==> src/rtl/mole_hit_scorer_if.sv <==
// Player/randomiser bus of the whack-a-mole scorer.
// The DUT side uses slave; the stimulus side uses master.
interface mole_hit_scorer_if #(
  parameter int N_MOLES = 18,
  parameter int SCORE_W = 10
);
  logic               start;
  logic               tick;
  logic [N_MOLES-1:0] moles;
  logic [N_MOLES-1:0] sw;
  logic               enable;
  logic [1:0]         level;
  logic [SCORE_W-1:0] score;
  logic [SCORE_W-1:0] misses;
  logic [6:0]         time_left;
  logic               game_over;

  modport master (
    output start, tick, moles, sw,
    input  enable, level, score, misses,
    input  time_left, game_over
  );

  modport slave (
    input  start, tick, moles, sw,
    output enable, level, score, misses,
    output time_left, game_over
  );
endinterface

==> src/rtl/mole_hit_scorer.sv <==
// Whack-a-mole scorer: hits/misses, round timer,
// randomiser enable and score-driven difficulty level.
module mole_hit_scorer #(
  parameter int N_MOLES      = 18,
  parameter int SCORE_W      = 10,
  parameter int LEVEL_STEP   = 10,
  parameter int GAME_SECONDS = 60
) (
  input  logic             clk,
  input  logic             reset,
  mole_hit_scorer_if.slave bus
);

  localparam int         CW = $clog2(N_MOLES + 1);
  localparam logic [6:0] T0 = 7'(GAME_SECONDS);

  typedef enum logic [1:0] {
    IDLE = 2'd0,
    PLAY = 2'd1,
    OVER = 2'd2
  } state_t;

  state_t             state, state_nxt;
  logic [N_MOLES-1:0] sw_q;
  logic [N_MOLES-1:0] hit_mask, hit_mask_nxt;
  logic [N_MOLES-1:0] whack, hit, miss;
  logic [SCORE_W-1:0] score, score_nxt;
  logic [SCORE_W-1:0] misses, misses_nxt;
  logic [1:0]         level, level_nxt;
  logic [6:0]         time_left, time_nxt;
  logic               enable, game_over;

  function automatic logic [CW-1:0] popcnt(
    input logic [N_MOLES-1:0] v
  );
    logic [CW-1:0] c;
    c = '0;
    for (int i = 0; i < N_MOLES; i++)
      c = c + CW'(v[i]);
    return c;
  endfunction

  function automatic logic [SCORE_W-1:0] sat_add(
    input logic [SCORE_W-1:0] a,
    input logic [CW-1:0]      b
  );
    logic [SCORE_W:0] s;
    s = {1'b0, a} + (SCORE_W + 1)'(b);
    return s[SCORE_W] ? '1 : s[SCORE_W-1:0];
  endfunction

  function automatic logic [1:0] lvl_of(
    input logic [SCORE_W-1:0] s
  );
    if (int'(s) >= 3 * LEVEL_STEP)      return 2'd3;
    else if (int'(s) >= 2 * LEVEL_STEP) return 2'd2;
    else if (int'(s) >= LEVEL_STEP)     return 2'd1;
    else                                return 2'd0;
  endfunction

  // Edge detector is free-running so switch moves outside a round are absorbed.
  always_ff @(posedge clk)
    sw_q <= bus.sw;

  assign whack = (state == PLAY) ? (bus.sw ^ sw_q) : '0;
  assign hit   = whack & bus.moles & ~hit_mask;
  assign miss  = whack & ~bus.moles;

  always_comb begin
    state_nxt    = state;
    score_nxt    = score;
    misses_nxt   = misses;
    level_nxt    = level;
    time_nxt     = time_left;
    hit_mask_nxt = hit_mask & bus.moles;
    unique case (state)
      IDLE, OVER: begin
        if (bus.start) begin
          state_nxt    = PLAY;
          score_nxt    = '0;
          misses_nxt   = '0;
          level_nxt    = 2'd0;
          time_nxt     = T0;
          hit_mask_nxt = '0;
        end
      end
      PLAY: begin
        hit_mask_nxt = (hit_mask | hit) & bus.moles;
        score_nxt    = sat_add(score, popcnt(hit));
        misses_nxt   = sat_add(misses, popcnt(miss));
        level_nxt    = lvl_of(score);
        if (bus.tick) begin
          time_nxt = time_left - 7'd1;
          if (time_left == 7'd1)
            state_nxt = OVER;
        end
      end
      default: state_nxt = IDLE;
    endcase
  end

  always_ff @(posedge clk or posedge reset) begin
    if (reset) begin
      state     <= IDLE;
      hit_mask  <= '0;
      score     <= '0;
      misses    <= '0;
      level     <= 2'd0;
      time_left <= 7'd0;
      enable    <= 1'b0;
      game_over <= 1'b0;
    end else begin
      state     <= state_nxt;
      hit_mask  <= hit_mask_nxt;
      score     <= score_nxt;
      misses    <= misses_nxt;
      level     <= level_nxt;
      time_left <= time_nxt;
      enable    <= (state_nxt == PLAY);
      game_over <= (state_nxt == OVER);
    end
  end

  assign bus.enable    = enable;
  assign bus.level     = level;
  assign bus.score     = score;
  assign bus.misses    = misses;
  assign bus.time_left = time_left;
  assign bus.game_over = game_over;

endmodule
==> src/flat_wrapper.sv <==
// flat-port wrapper written by rule: the top's interface ports become plain ports
module mole_hit_scorer_flat 
#(
  parameter int N_MOLES      = 18,
  parameter int SCORE_W      = 10,
  parameter int LEVEL_STEP   = 10,
  parameter int GAME_SECONDS = 60
)
  (clk, reset, bus_start, bus_tick, bus_moles, bus_sw, bus_enable, bus_level, bus_score, bus_misses, bus_time_left, bus_game_over);
  mole_hit_scorer_if #(.N_MOLES(N_MOLES), .SCORE_W(SCORE_W)) bus_i ();
  input  logic clk;
  input  logic reset;
  input wire logic [$bits(bus_i.start)-1:0] bus_start;
  input wire logic [$bits(bus_i.tick)-1:0] bus_tick;
  input wire logic [$bits(bus_i.moles)-1:0] bus_moles;
  input wire logic [$bits(bus_i.sw)-1:0] bus_sw;
  output wire logic [$bits(bus_i.enable)-1:0] bus_enable;
  output wire logic [$bits(bus_i.level)-1:0] bus_level;
  output wire logic [$bits(bus_i.score)-1:0] bus_score;
  output wire logic [$bits(bus_i.misses)-1:0] bus_misses;
  output wire logic [$bits(bus_i.time_left)-1:0] bus_time_left;
  output wire logic [$bits(bus_i.game_over)-1:0] bus_game_over;
  assign bus_i.start = bus_start;
  assign bus_i.tick = bus_tick;
  assign bus_i.moles = bus_moles;
  assign bus_i.sw = bus_sw;
  assign bus_enable = bus_i.enable;
  assign bus_level = bus_i.level;
  assign bus_score = bus_i.score;
  assign bus_misses = bus_i.misses;
  assign bus_time_left = bus_i.time_left;
  assign bus_game_over = bus_i.game_over;
  mole_hit_scorer #(.N_MOLES(N_MOLES), .SCORE_W(SCORE_W), .LEVEL_STEP(LEVEL_STEP), .GAME_SECONDS(GAME_SECONDS)) u_core (.clk(clk), .reset(reset), .bus(bus_i));
endmodule
==> config.mk <==
export PLATFORM = ihp-sg13g2
export DESIGN_NAME = mole_hit_scorer_flat
export DESIGN_NICKNAME = d
export VERILOG_FILES = /design/src/rtl/mole_hit_scorer_if.sv /design/src/rtl/mole_hit_scorer.sv /design/src/flat_wrapper.sv
export SDC_FILE = /design/constraint.sdc
export NUM_CORES = 1
export LEC_CHECK = 0
export BUFFER_PORTS_ARGS = -buffer_cell sg13g2_buf_4
export CAP_MARGIN = 20
export CORE_ASPECT_RATIO = 0.8
export CORE_MARGIN = 18
export CORE_UTILIZATION = 30
export DETAILED_ROUTE_END_ITERATION = 8
export HOLD_SLACK_MARGIN = 0.12
export SLEW_MARGIN = 20
export SYNTH_ARGS = -nofsm -noshare
export SYNTH_HDL_FRONTEND = slang
export SYNTH_SLANG_ARGS = --single-unit
==> constraint.sdc <==
create_clock -name clk -period 8.8 [get_ports clk]
set_input_delay 0.44 -clock clk [delete_from_list [all_inputs] [get_ports clk]]
set_output_delay 0.44 -clock clk [all_outputs]
set_load 0.01 [all_outputs]
==> run_results.csv, run 1 <==
group,metric,value,unit
outcome,status,"finished, violations left",
outcome,violations,"max-fanout violations",
die,die_height,199,um
synth,yosys_warnings,1,
critical_path,path_delay_family,"XOR/XNOR gates",
timing,post-route-period-util,46.7,%
placement,io_buffer_count,70,
synth,yosysTopAreaCell,"dfrbpq_1",
placement,dpl_worst_slack,4.76,ns
clocking,cts-root-buf,"buf_8",
routing,drt_iter0_drc,189,
routing,wl_per_cell,24.8,um
critical_path,cp_cell_sequence,"nand2b_2, buf_1, buf_1, buf_1, buf_1, nor4_2, xor2_1, xnor2_1, xnor2_1, xnor2_1, mux2_1, nor4_2, mux2_1, a221oi_1, xnor2_1, o21ai_1, nand2_1, a221oi_1, buf_1, or4_1, and3_1",
global_route,antenna_found_initial,0,
clocking,ctsHoldBuffers,0,
timing,skew,0.00824,ns
min_path,hold_path.class,"in2reg",
critical_path,worstSetupStartpointType,"flop",
critical_path,worstSetupEndpointType,"flop",
final_layout,fillers,2080,
timing,fin_ws,4.69,ns
clocking,clkTransAtPathRegs,0.03,ns
run,cap_violations,0,
timing,fin_crit,4.11,ns
routing,num_vias,5168,
timing,finalHoldViolCount,0,
timing,relSlewSlack,77.6,%
routing,via_per_inst,6.17,
die,die_area,47900,um2
critical_path,slowest_delay,0.30,ns
pwr,leakagePower,1350,nW
die,num_rows,42,
final_layout,fin_area,11800,um2
placement,place_hpwl,16900,um
timing,worst_pin_slew,0.562,ns
clocking,cts_buffer_depth,2,
synth,seq_area_frac_synth,32.8,%
critical_path,crit_fanout,8,
routing,wl_metal3,11200,um
synth,synth.distinct_cells,39,
die,dieWidth,240,um
routing,wl_metal4,333,um
critical_path,critPathKind,"reg2reg",
clocking,ctsResizeCount,0,
critical_path,crit_top_cell,"buf_1",
pwr,ir_worst_vdd,2.53,mV
clocking,clock-sinks,67,
routing,finalWirelength,20700,um
synth,synth_seq_cells,67,
timing,fmax,0.243,GHz
critical_path,critPathBufInv,5,
synth,synth_area_per_cell,13.9,um2
die,core,32300,um2
placement,placed_cell_area,11000,um2
critical_path,worst_ep_required_time,8.98,ns
routing,drcViolationCount,0,
critical_path,arrival,4.29,ns
clocking,clock_latency,0.30,ns
die,initial_core_util,31.0,%
synth,synth_top_area_share,32.8,%
global_route,global_route.overflow_total,0,
timing,setup_viol,0,
clocking,numCtsBuffers,17,
timing,rsz0062_at_grt,"false",
clocking,postCtsSetupBuffers,0,
routing,antenna_left,0,
synth,synth_top_cells_by_area,"dfrbpq_1, xnor2_1, nand2_1",
global_route,grt_max_degree,17,
timing,drv_fanout,1,
critical_path,cpMaxStageDelayCell,"xnor2_1",
global_route,grt_first_pass_wirelength,33200,um
global_route,grt_pass1_vias,5455,
placement,dp_cells,807,
timing,maxSlewViolCount,0,
timing,fin_setup_tns,0,ns
clocking,htreeDepth,4,
die,nWellTaps,0,
synth,synthCells,720,
placement,routabilityCongestion,0.498,
final_layout,mostFrequentLayoutCells,"xnor2_1, nand2_1, buf_4",
final_layout,antennaDiodeCount,0,
synth,synthesis.area,10000,um2
synth,ys.flop_type,"dfrbpq_1",
final_layout,drive_above_1_share,13.1,%
die,ios,71,
routing,detail_route.first_pass.iterations,4,
pwr,p_per_area,168,nW/um2
global_route,grt_usage,5.92,%
routing,wl_metal2,9220,um
final_layout,layout.nets,866,
final_layout,fin_cells,837,
clocking,cts_tree,"done",
final_layout,area_growth,18.4,%
## metal layers
layer   global-route usage, %  vias up  share of wire, %
Metal5                      0        -                 0
Metal4                      0        0               1.6
Metal3                   11.6       56                54
Metal2                   12.1     2355                44
Metal1                      -     2757                 -
## logic make-up after synthesis
group,share of synthesized area (%)
xor+xnor,13.6
buf+inv,6.37
compound gates,16.1
mux,2.54
simple gates,28.5
flops,32.8
other cells,0.0726
## final cells by class
cell class	instances	area [um2]	share of cell area [%]
multi-input combinational	568	6070	51.3
inverter	50	272	2.30
timing repair buffer	104	1260	10.7
tie	18	131	1.10
sequential	67	3280	27.7
clock inverter	13	70.8	0.598
clock buffer	17	749	6.33
## final timing paths
path,start,endpoint,slack [ns],cells past startpoint
max in group asynchronous,reset,u_core.hit_mask[1]$_DFF_PP0_,7.78,4
worst min register to register,u_core.hit_mask[17]$_DFF_PP0_,u_core.hit_mask[17]$_DFF_PP0_,0.29,2
worst max register to register,u_core.state[0]$_DFF_PP0_,u_core.bus.score[7]$_DFFE_PP0P_,4.69,21
worst max-delay path,u_core.state[0]$_DFF_PP0_,u_core.bus.score[7]$_DFFE_PP0P_,4.69,21
min in group asynchronous,reset,u_core.bus.game_over$_DFF_PP0_,0.69,3
worst min-delay path,bus_sw[15],u_core.sw_q[15]$_DFF_P_,0.24,1
## stage by stage
stage	hold slack, ns	util (%)	power (W)
finish	0.237	36.7	0.00200
global route	0.200	36.7	0.00214
CTS	0.201	36.7	0.00200
detailed placement	0.281	34.1	0.00159
global placement	0.272	34.1	0.00159
floorplan	0.263	-	0.00138
## flip-flops by register name, indices dropped and copies added (netlist names)
signal,count
u_core.sw_q,18
u_core.bus.time_left,7
u_core.bus.score,10
u_core.bus.level,2
u_core.hit_mask,18
u_core.state,1
u_core.bus.game_over,1
u_core.bus.misses,10
## power by group
part | internal, W | switching (W) | total (W)
Clock | 0.000276 | 0.000121 | 0.000398
Sequential | 0.000545 | 0.0000530 | 0.000598
Combinational | 0.000455 | 0.000544 | 0.00100
Total | 0.00128 | 0.000718 | 0.00200
## Yosys cell counts (4+ instances only)
cell	number
nand2_1	70
xnor2_1	70
dfrbpq_1	67
nor2_1	65
o21ai_1	53
a21oi_1	50
inv_1	50
nor3_1	49
nand3_1	24
xor2_1	24
buf_1	22
a221oi_1	21
a21o_1	16
and2_1	16
a22oi_1	14
mux2_1	14
nand4_1	11
nor4_2	10
nor4_1	8
nand3b_1	7
nand2b_1	6
nor3_2	6
or2_1	6
or3_1	6
buf_2	5
and3_1	4
and4_1	4
nor2b_1	4
(Power assumes the default switching activity.)
==> inputs of run 2 (changes only) <==
clock period = 3.3 ns   (was 8.8 ns; I/O delays follow)
==> run_results.csv, run 2 (synthesis results as in run 1) <==
group,metric,value,unit
outcome,status,"finished, violations left",
outcome,violations,"max-fanout violations",
die,nWellTaps,0,
final_layout,final_common_cell,"buf_1",
clocking,htreeDepth,4,
final_layout,fillers,2032,
min_path,hold_path.class,"in2async",
critical_path,worstSetupEndpointType,"flop",
critical_path,crit_fanout,7,
global_route,grt_pass1_vias,5845,
clocking,cts_tree,"done",
die,ios,71,
pwr,p_per_area,434,nW/um2
routing,drt_iter0_drc,160,
critical_path,worstSetupStartpointType,"flop",
timing,fin_ws,0.106,ns
global_route,grt_first_pass_wirelength,35700,um
placement,routabilityCongestion,0.505,
critical_path,reg2regPathDepth,21,
clocking,clock-sinks,67,
clocking,numCtsBuffers,17,
die,die_area,47900,um2
die,num_rows,42,
critical_path,arrival,3.37,ns
placement,dp_cells,858,
critical_path,worst_ep_required_time,3.47,ns
final_layout,mostFrequentLayoutCells,"buf_1, xnor2_1, nand2_1, buf_4, dfrbpq_1",
timing,rsz0062_at_grt,"true",
final_layout,reg.largest.list,"u_core.hit_mask x18, u_core.sw_q x18",
final_layout,final_core_util,41.2,%
pwr,ir_worst_vdd,26.0,mV
die,core,32300,um2
global_route,grt_usage,6.24,%
pwr,p_total,0.00577,W
timing,worst_pin_slew,0.320,ns
routing,finalWirelength,22500,um
timing,fin_crit,3.19,ns
die,die_height,199,um
clocking,cts_buffer_depth,2,
die,dieWidth,240,um
routing,antenna_left,0,
routing,num_vias,5714,
critical_path,critPathKind,"reg2reg",
routing,via_per_inst,5.87,
timing,fmax,0.313,GHz
global_route,antenna_found_initial,0,
timing,drv_fanout,1,
timing,setup_viol,0,
placement,place_hpwl,17700,um
timing,maxSlewViolCount,0,
final_layout,drive_above_1_share,14.4,%
clocking,cts-root-buf,"buf_8",
critical_path,r2r_start,"u_core.bus.game_over$_DFF_PP0_",
clocking,clock_latency,0.30,ns
critical_path,timing.rr.end,"u_core.bus.score[7]$_DFFE_PP0P_",
placement,dpl_worst_slack,-0.0768,ns
final_layout,antennaDiodeCount,0,
global_route,grt_max_degree,17,
die,initial_core_util,31.0,%
run,cap_violations,0,
timing,skew,0.0109,ns
placement,io_buffer_count,70,
global_route,global_route.overflow_total,0,
final_layout,layout.nets,1003,
routing,drcViolationCount,0,
routing,detail_route.first_pass.iterations,4,
timing,whs,0.210,ns
timing,post-route-period-util,96.8,%
pwr,leakagePower,1270,nW
critical_path,rrSetupSlack,0.11,ns
timing,finalHoldViolCount,0,
clocking,clkTransAtPathRegs,0.03,ns
final_layout,fin_cells,974,
timing,relSlewSlack,87.3,%
routing,wl_per_cell,23.1,um
final_layout,area_growth,33.0,%
-- run 2: changes by cell type in the layout (fill, tap and decap cells not counted), moves of 2 or more --
cell / previous run / this run
nor3_1: 49 / 45
buf_2: 0 / 14
nor2_2: 1 / 5
dfrbpq_1: 67 / 65
buf_1: 34 / 118
nor3_2: 6 / 10
buf_8: 1 / 3
nor2_1: 65 / 61
dlygate4sd3_1: 0 / 38
dfrbpq_2: 0 / 2
-- run 2: metrics by stage --
step	area, um2	TNS (ns)
floorplan	10100	0
global placement	11400	0
detailed placement	11400	-0.256
CTS	12900	0
global route	13300	-1.85
finish	13300	0
-- run 2: repair_timing --
action	4_1_cts	5_1_grt
hold buffers	38	0
setup buffers	7	42
gates resized for setup	0	26
endpoints found under the setup margin	11	20
pin swaps	5	41
hold endpoints to repair	39	0
-- run 2: critical path, stage by stage (launching register included) --
cell	delay (ns)
dfrbpq_2	0.18
nand2b_2	0.18
buf_1	0.13
nor4_2	0.20
xor2_1	0.17
xnor2_1	0.14
buf_1	0.13
xor2_1	0.20
a21o_1	0.18
a21oi_1	0.09
o21ai_1	0.16
nand3_1	0.19
a21o_1	0.16
a221oi_1	0.18
buf_2	0.13
nand2_1	0.05
a22oi_1	0.08
a221oi_1	0.05
buf_2	0.13
buf_1	0.09
o21ai_1	0.10
and3_1	0.13
-- run 2: area by class of cell --
type | instances | area (um2) | area share, %
Multi-Input combinational cell | 568 | 6140 | 46.2
Sequential cell | 67 | 3290 | 24.7
Clock inverter | 13 | 70.8 | 0.532
Tie cell | 18 | 131 | 0.982
Timing Repair Buffer | 241 | 2650 | 19.9
Inverter | 50 | 272 | 2.05
Clock buffer | 17 | 749 | 5.63
-- run 2: worst max path at each step --
stage | slack (ns) | start | to
final | 0.11 | u_core.bus.game_over$_DFF_PP0_ | u_core.bus.score[7]$_DFFE_PP0P_
after global routing | -0.19 | u_core.bus.game_over$_DFF_PP0_ | u_core.bus.score[2]$_DFFE_PP0P_
after CTS | 0.007 | u_core.state[0]$_DFF_PP0_ | u_core.bus.score[7]$_DFFE_PP0P_
after detailed placement | -0.08 | u_core.state[0]$_DFF_PP0_ | u_core.bus.score[7]$_DFFE_PP0P_
after global placement | 0.02 | u_core.bus.game_over$_DFF_PP0_ | u_core.bus.score[7]$_DFFE_PP0P_
after floorplan | 0.19 | u_core.state[0]$_DFF_PP0_ | u_core.bus.score[7]$_DFFE_PP0P_
-- run 2: layer usage --
| metal | vias to the layer above | GRT usage [%] | wire length (um) |
|---|---|---|---|
| Metal4 | 3 | 0 | 420 |
| Metal3 | 90 | 11.6 | 11300 |
| Metal5 | - | 0 | 43 |
| Metal1 | 3026 | - | - |
| Metal2 | 2595 | 13.6 | 10700 |
-- run 2: power by group --
group          switching [W]  total [W]  internal (W)
sequential          0.000141    0.00160       0.00145
combinational        0.00162    0.00312       0.00150
clock               0.000318    0.00106      0.000736
total                0.00208    0.00577       0.00369
==> inputs of run 3 (changes only) <==
REMOVE_ABC_BUFFERS = 1   (was default)
==> run_results.csv, run 3 (synthesis results as in run 1) <==
group,metric,value,unit
outcome,status,"finished, violations left",
outcome,violations,"max-fanout violations, negative setup slack",
clocking,cts-root-buf,"buf_8",
final_layout,area_growth,34.2,%
final_layout,mostFrequentLayoutCells,"buf_1, buf_4, xnor2_1",
routing,wl_metal2,11500,um
die,num_rows,42,
placement,dp_cells,851,
pwr,leakagePower,1270,nW
final_layout,final_common_cell,"buf_1",
timing,fmax,0.302,GHz
critical_path,cpMaxStageDelayCell,"dlygate4sd3_1",
clocking,cts_tree,"done",
timing,skew,0.00670,ns
final_layout,antennaDiodeCount,0,
final_layout,reg.largest.list,"u_core.hit_mask x18, u_core.sw_q x18",
timing,setup_viol,1,
global_route,grt_max_degree,17,
die,core,32300,um2
global_route,antenna_found_initial,0,
timing,worst_pin_slew,0.342,ns
critical_path,slowest_delay,0.35,ns
critical_path,worst_ep_required_time,3.48,ns
critical_path,worstSetupStartpointType,"input pin",
placement,place_hpwl,18000,um
routing,top_layer_used,"Metal5",
die,nWellTaps,0,
clocking,clock-sinks,67,
routing,finalWirelength,23100,um
run,cap_violations,0,
global_route,global_route.overflow_total,0,
timing,fin_setup_tns,-0.0153,ns
final_layout,fillers,2004,
placement,routabilityCongestion,0.477,
routing,detail_route.first_pass.iterations,5,
die,dieWidth,240,um
routing,drt_iter0_drc,298,
timing,drv_fanout,1,
pwr,ir_worst_vdd,7.00,mV
global_route,grt_first_pass_wirelength,35300,um
clocking,cts_buffer_depth,2,
clocking,clock_latency,0.30,ns
die,die_area,47900,um2
timing,fin_ws,-0.0153,ns
clocking,clkTransAtPathRegs,0.03,ns
routing,wl_metal4,476,um
final_layout,drive_above_1_share,16.0,%
min_path,hold_path.class,"in2reg",
critical_path,cp_cell_sequence,"dlygate4sd3_1, buf_4, xor2_1, nand4_1, xnor2_1, xnor2_1, xnor2_1, xnor2_1, buf_4, buf_1, xnor2_1, and2_2, nand3_1, mux2_1, a221oi_1, a22oi_1, a22oi_1, a221oi_1, buf_2, or4_1, and3_1",
timing,relSlewSlack,86.4,%
final_layout,layout.nets,1000,
clocking,numCtsBuffers,17,
routing,antenna_left,0,
die,ios,71,
timing,finalHoldViolCount,0,
pwr,p_per_area,436,nW/um2
timing,post-route-period-util,100,%
timing,fin_crit,3.32,ns
final_layout,fin_cells,971,
min_path,min_path_cells,3,
routing,drcViolationCount,0,
die,die_height,199,um
die,initial_core_util,31.0,%
critical_path,crit_top_cell,"xnor2_1",
routing,via_per_inst,5.95,
critical_path,arrival,3.50,ns
critical_path,worstSetupEndpointType,"flop",
timing,rsz0062_at_grt,"true",
critical_path,reg2regPathDepth,20,
global_route,grt_usage,6.31,%
critical_path,crit_fanout,8,
placement,io_buffer_count,70,
routing,num_vias,5781,
critical_path,critPathKind,"in2reg",
final_layout,final_core_util,41.5,%
timing,maxSlewViolCount,0,
clocking,htreeDepth,4,
global_route,grt_pass1_vias,5757,
timing,whs,0.133,ns
routing,wl_metal3,11100,um
routing,wl_per_cell,23.8,um
## run 3: critical path: cells and delay by family
kind | cells | cell delay (ns)
and+or+nand+nor | 5 | 0.75
AOI/OAI and AO/OA | 4 | 0.67
muxes | 1 | 0.17
xor gates and xnor gates | 6 | 0.89
buffers and inverters | 5 | 0.84
## run 3: worst paths after layout
| path | from | endpoint | slack (ns) |
|---|---|---|---|
| setup reg to reg | u_core.state[0]$_DFF_PP0_ | u_core.bus.score[7]$_DFFE_PP0P_ | 0 |
| hold / removal | bus_start | u_core.bus.time_left[3]$_DFFE_PP0P_ | 0.13 |
| hold reg to reg | u_core.bus.level[1]$_DFFE_PP0P_ | u_core.bus.level[1]$_DFFE_PP0P_ | 0.29 |
| min in group asynchronous | reset | u_core.hit_mask[2]$_DFF_PP0_ | 0.19 |
| setup / recovery | bus_sw[8] | u_core.bus.score[7]$_DFFE_PP0P_ | -0.02 |
| max in group asynchronous | reset | u_core.bus.misses[5]$_DFFE_PP0P_ | 2.31 |
## run 3: layout make-up
| class | count | area [um2] | area share (%) |
|---|---|---|---|
| Timing Repair Buffer | 238 | 2710 | 20.2 |
| Tie cell | 18 | 131 | 0.973 |
| Clock inverter | 13 | 70.8 | 0.527 |
| Clock buffer | 17 | 749 | 5.58 |
| Sequential cell | 67 | 3290 | 24.5 |
| Inverter | 50 | 272 | 2.03 |
| Multi-Input combinational cell | 568 | 6200 | 46.2 |
## run 3: timing repair
item | 4_1_cts | 5_1_grt
setup buffers | 5 | 47
hold buffers | 38 | 0
resized for setup | 4 | 41
gates cloned | 0 | 0
pin swaps | 3 | 56
endpoints found under the hold margin | 38 | 0
setup endpoints to repair | 9 | 20
## run 3: metrics by stage
stage / total power [W] / worst slack (ns) / instance area, um2
detailed placement: 0.00439 / -0.0755 / 11400
global route: 0.00627 / -0.197 / 13400
CTS: 0.00557 / 0.0194 / 12800
finish: 0.00585 / -0.0153 / 13400
global placement: 0.00435 / -0.00362 / 11400
floorplan: 0.00360 / -0.341 / 9760
## run 3: metal layers
| metal | track usage (%) | up-vias |
|---|---|---|
| Metal1 | - | 3039 |
| Metal2 | 14.4 | 2623 |
| Metal3 | 11.2 | 117 |
| Metal4 | 0 | 2 |
| Metal5 | 0 | - |
## run 3: where the power goes
part | internal, W | switching, W | total (W)
Clock | 0.000737 | 0.000335 | 0.00107
Sequential | 0.00145 | 0.000140 | 0.00159
Combinational | 0.00153 | 0.00166 | 0.00318
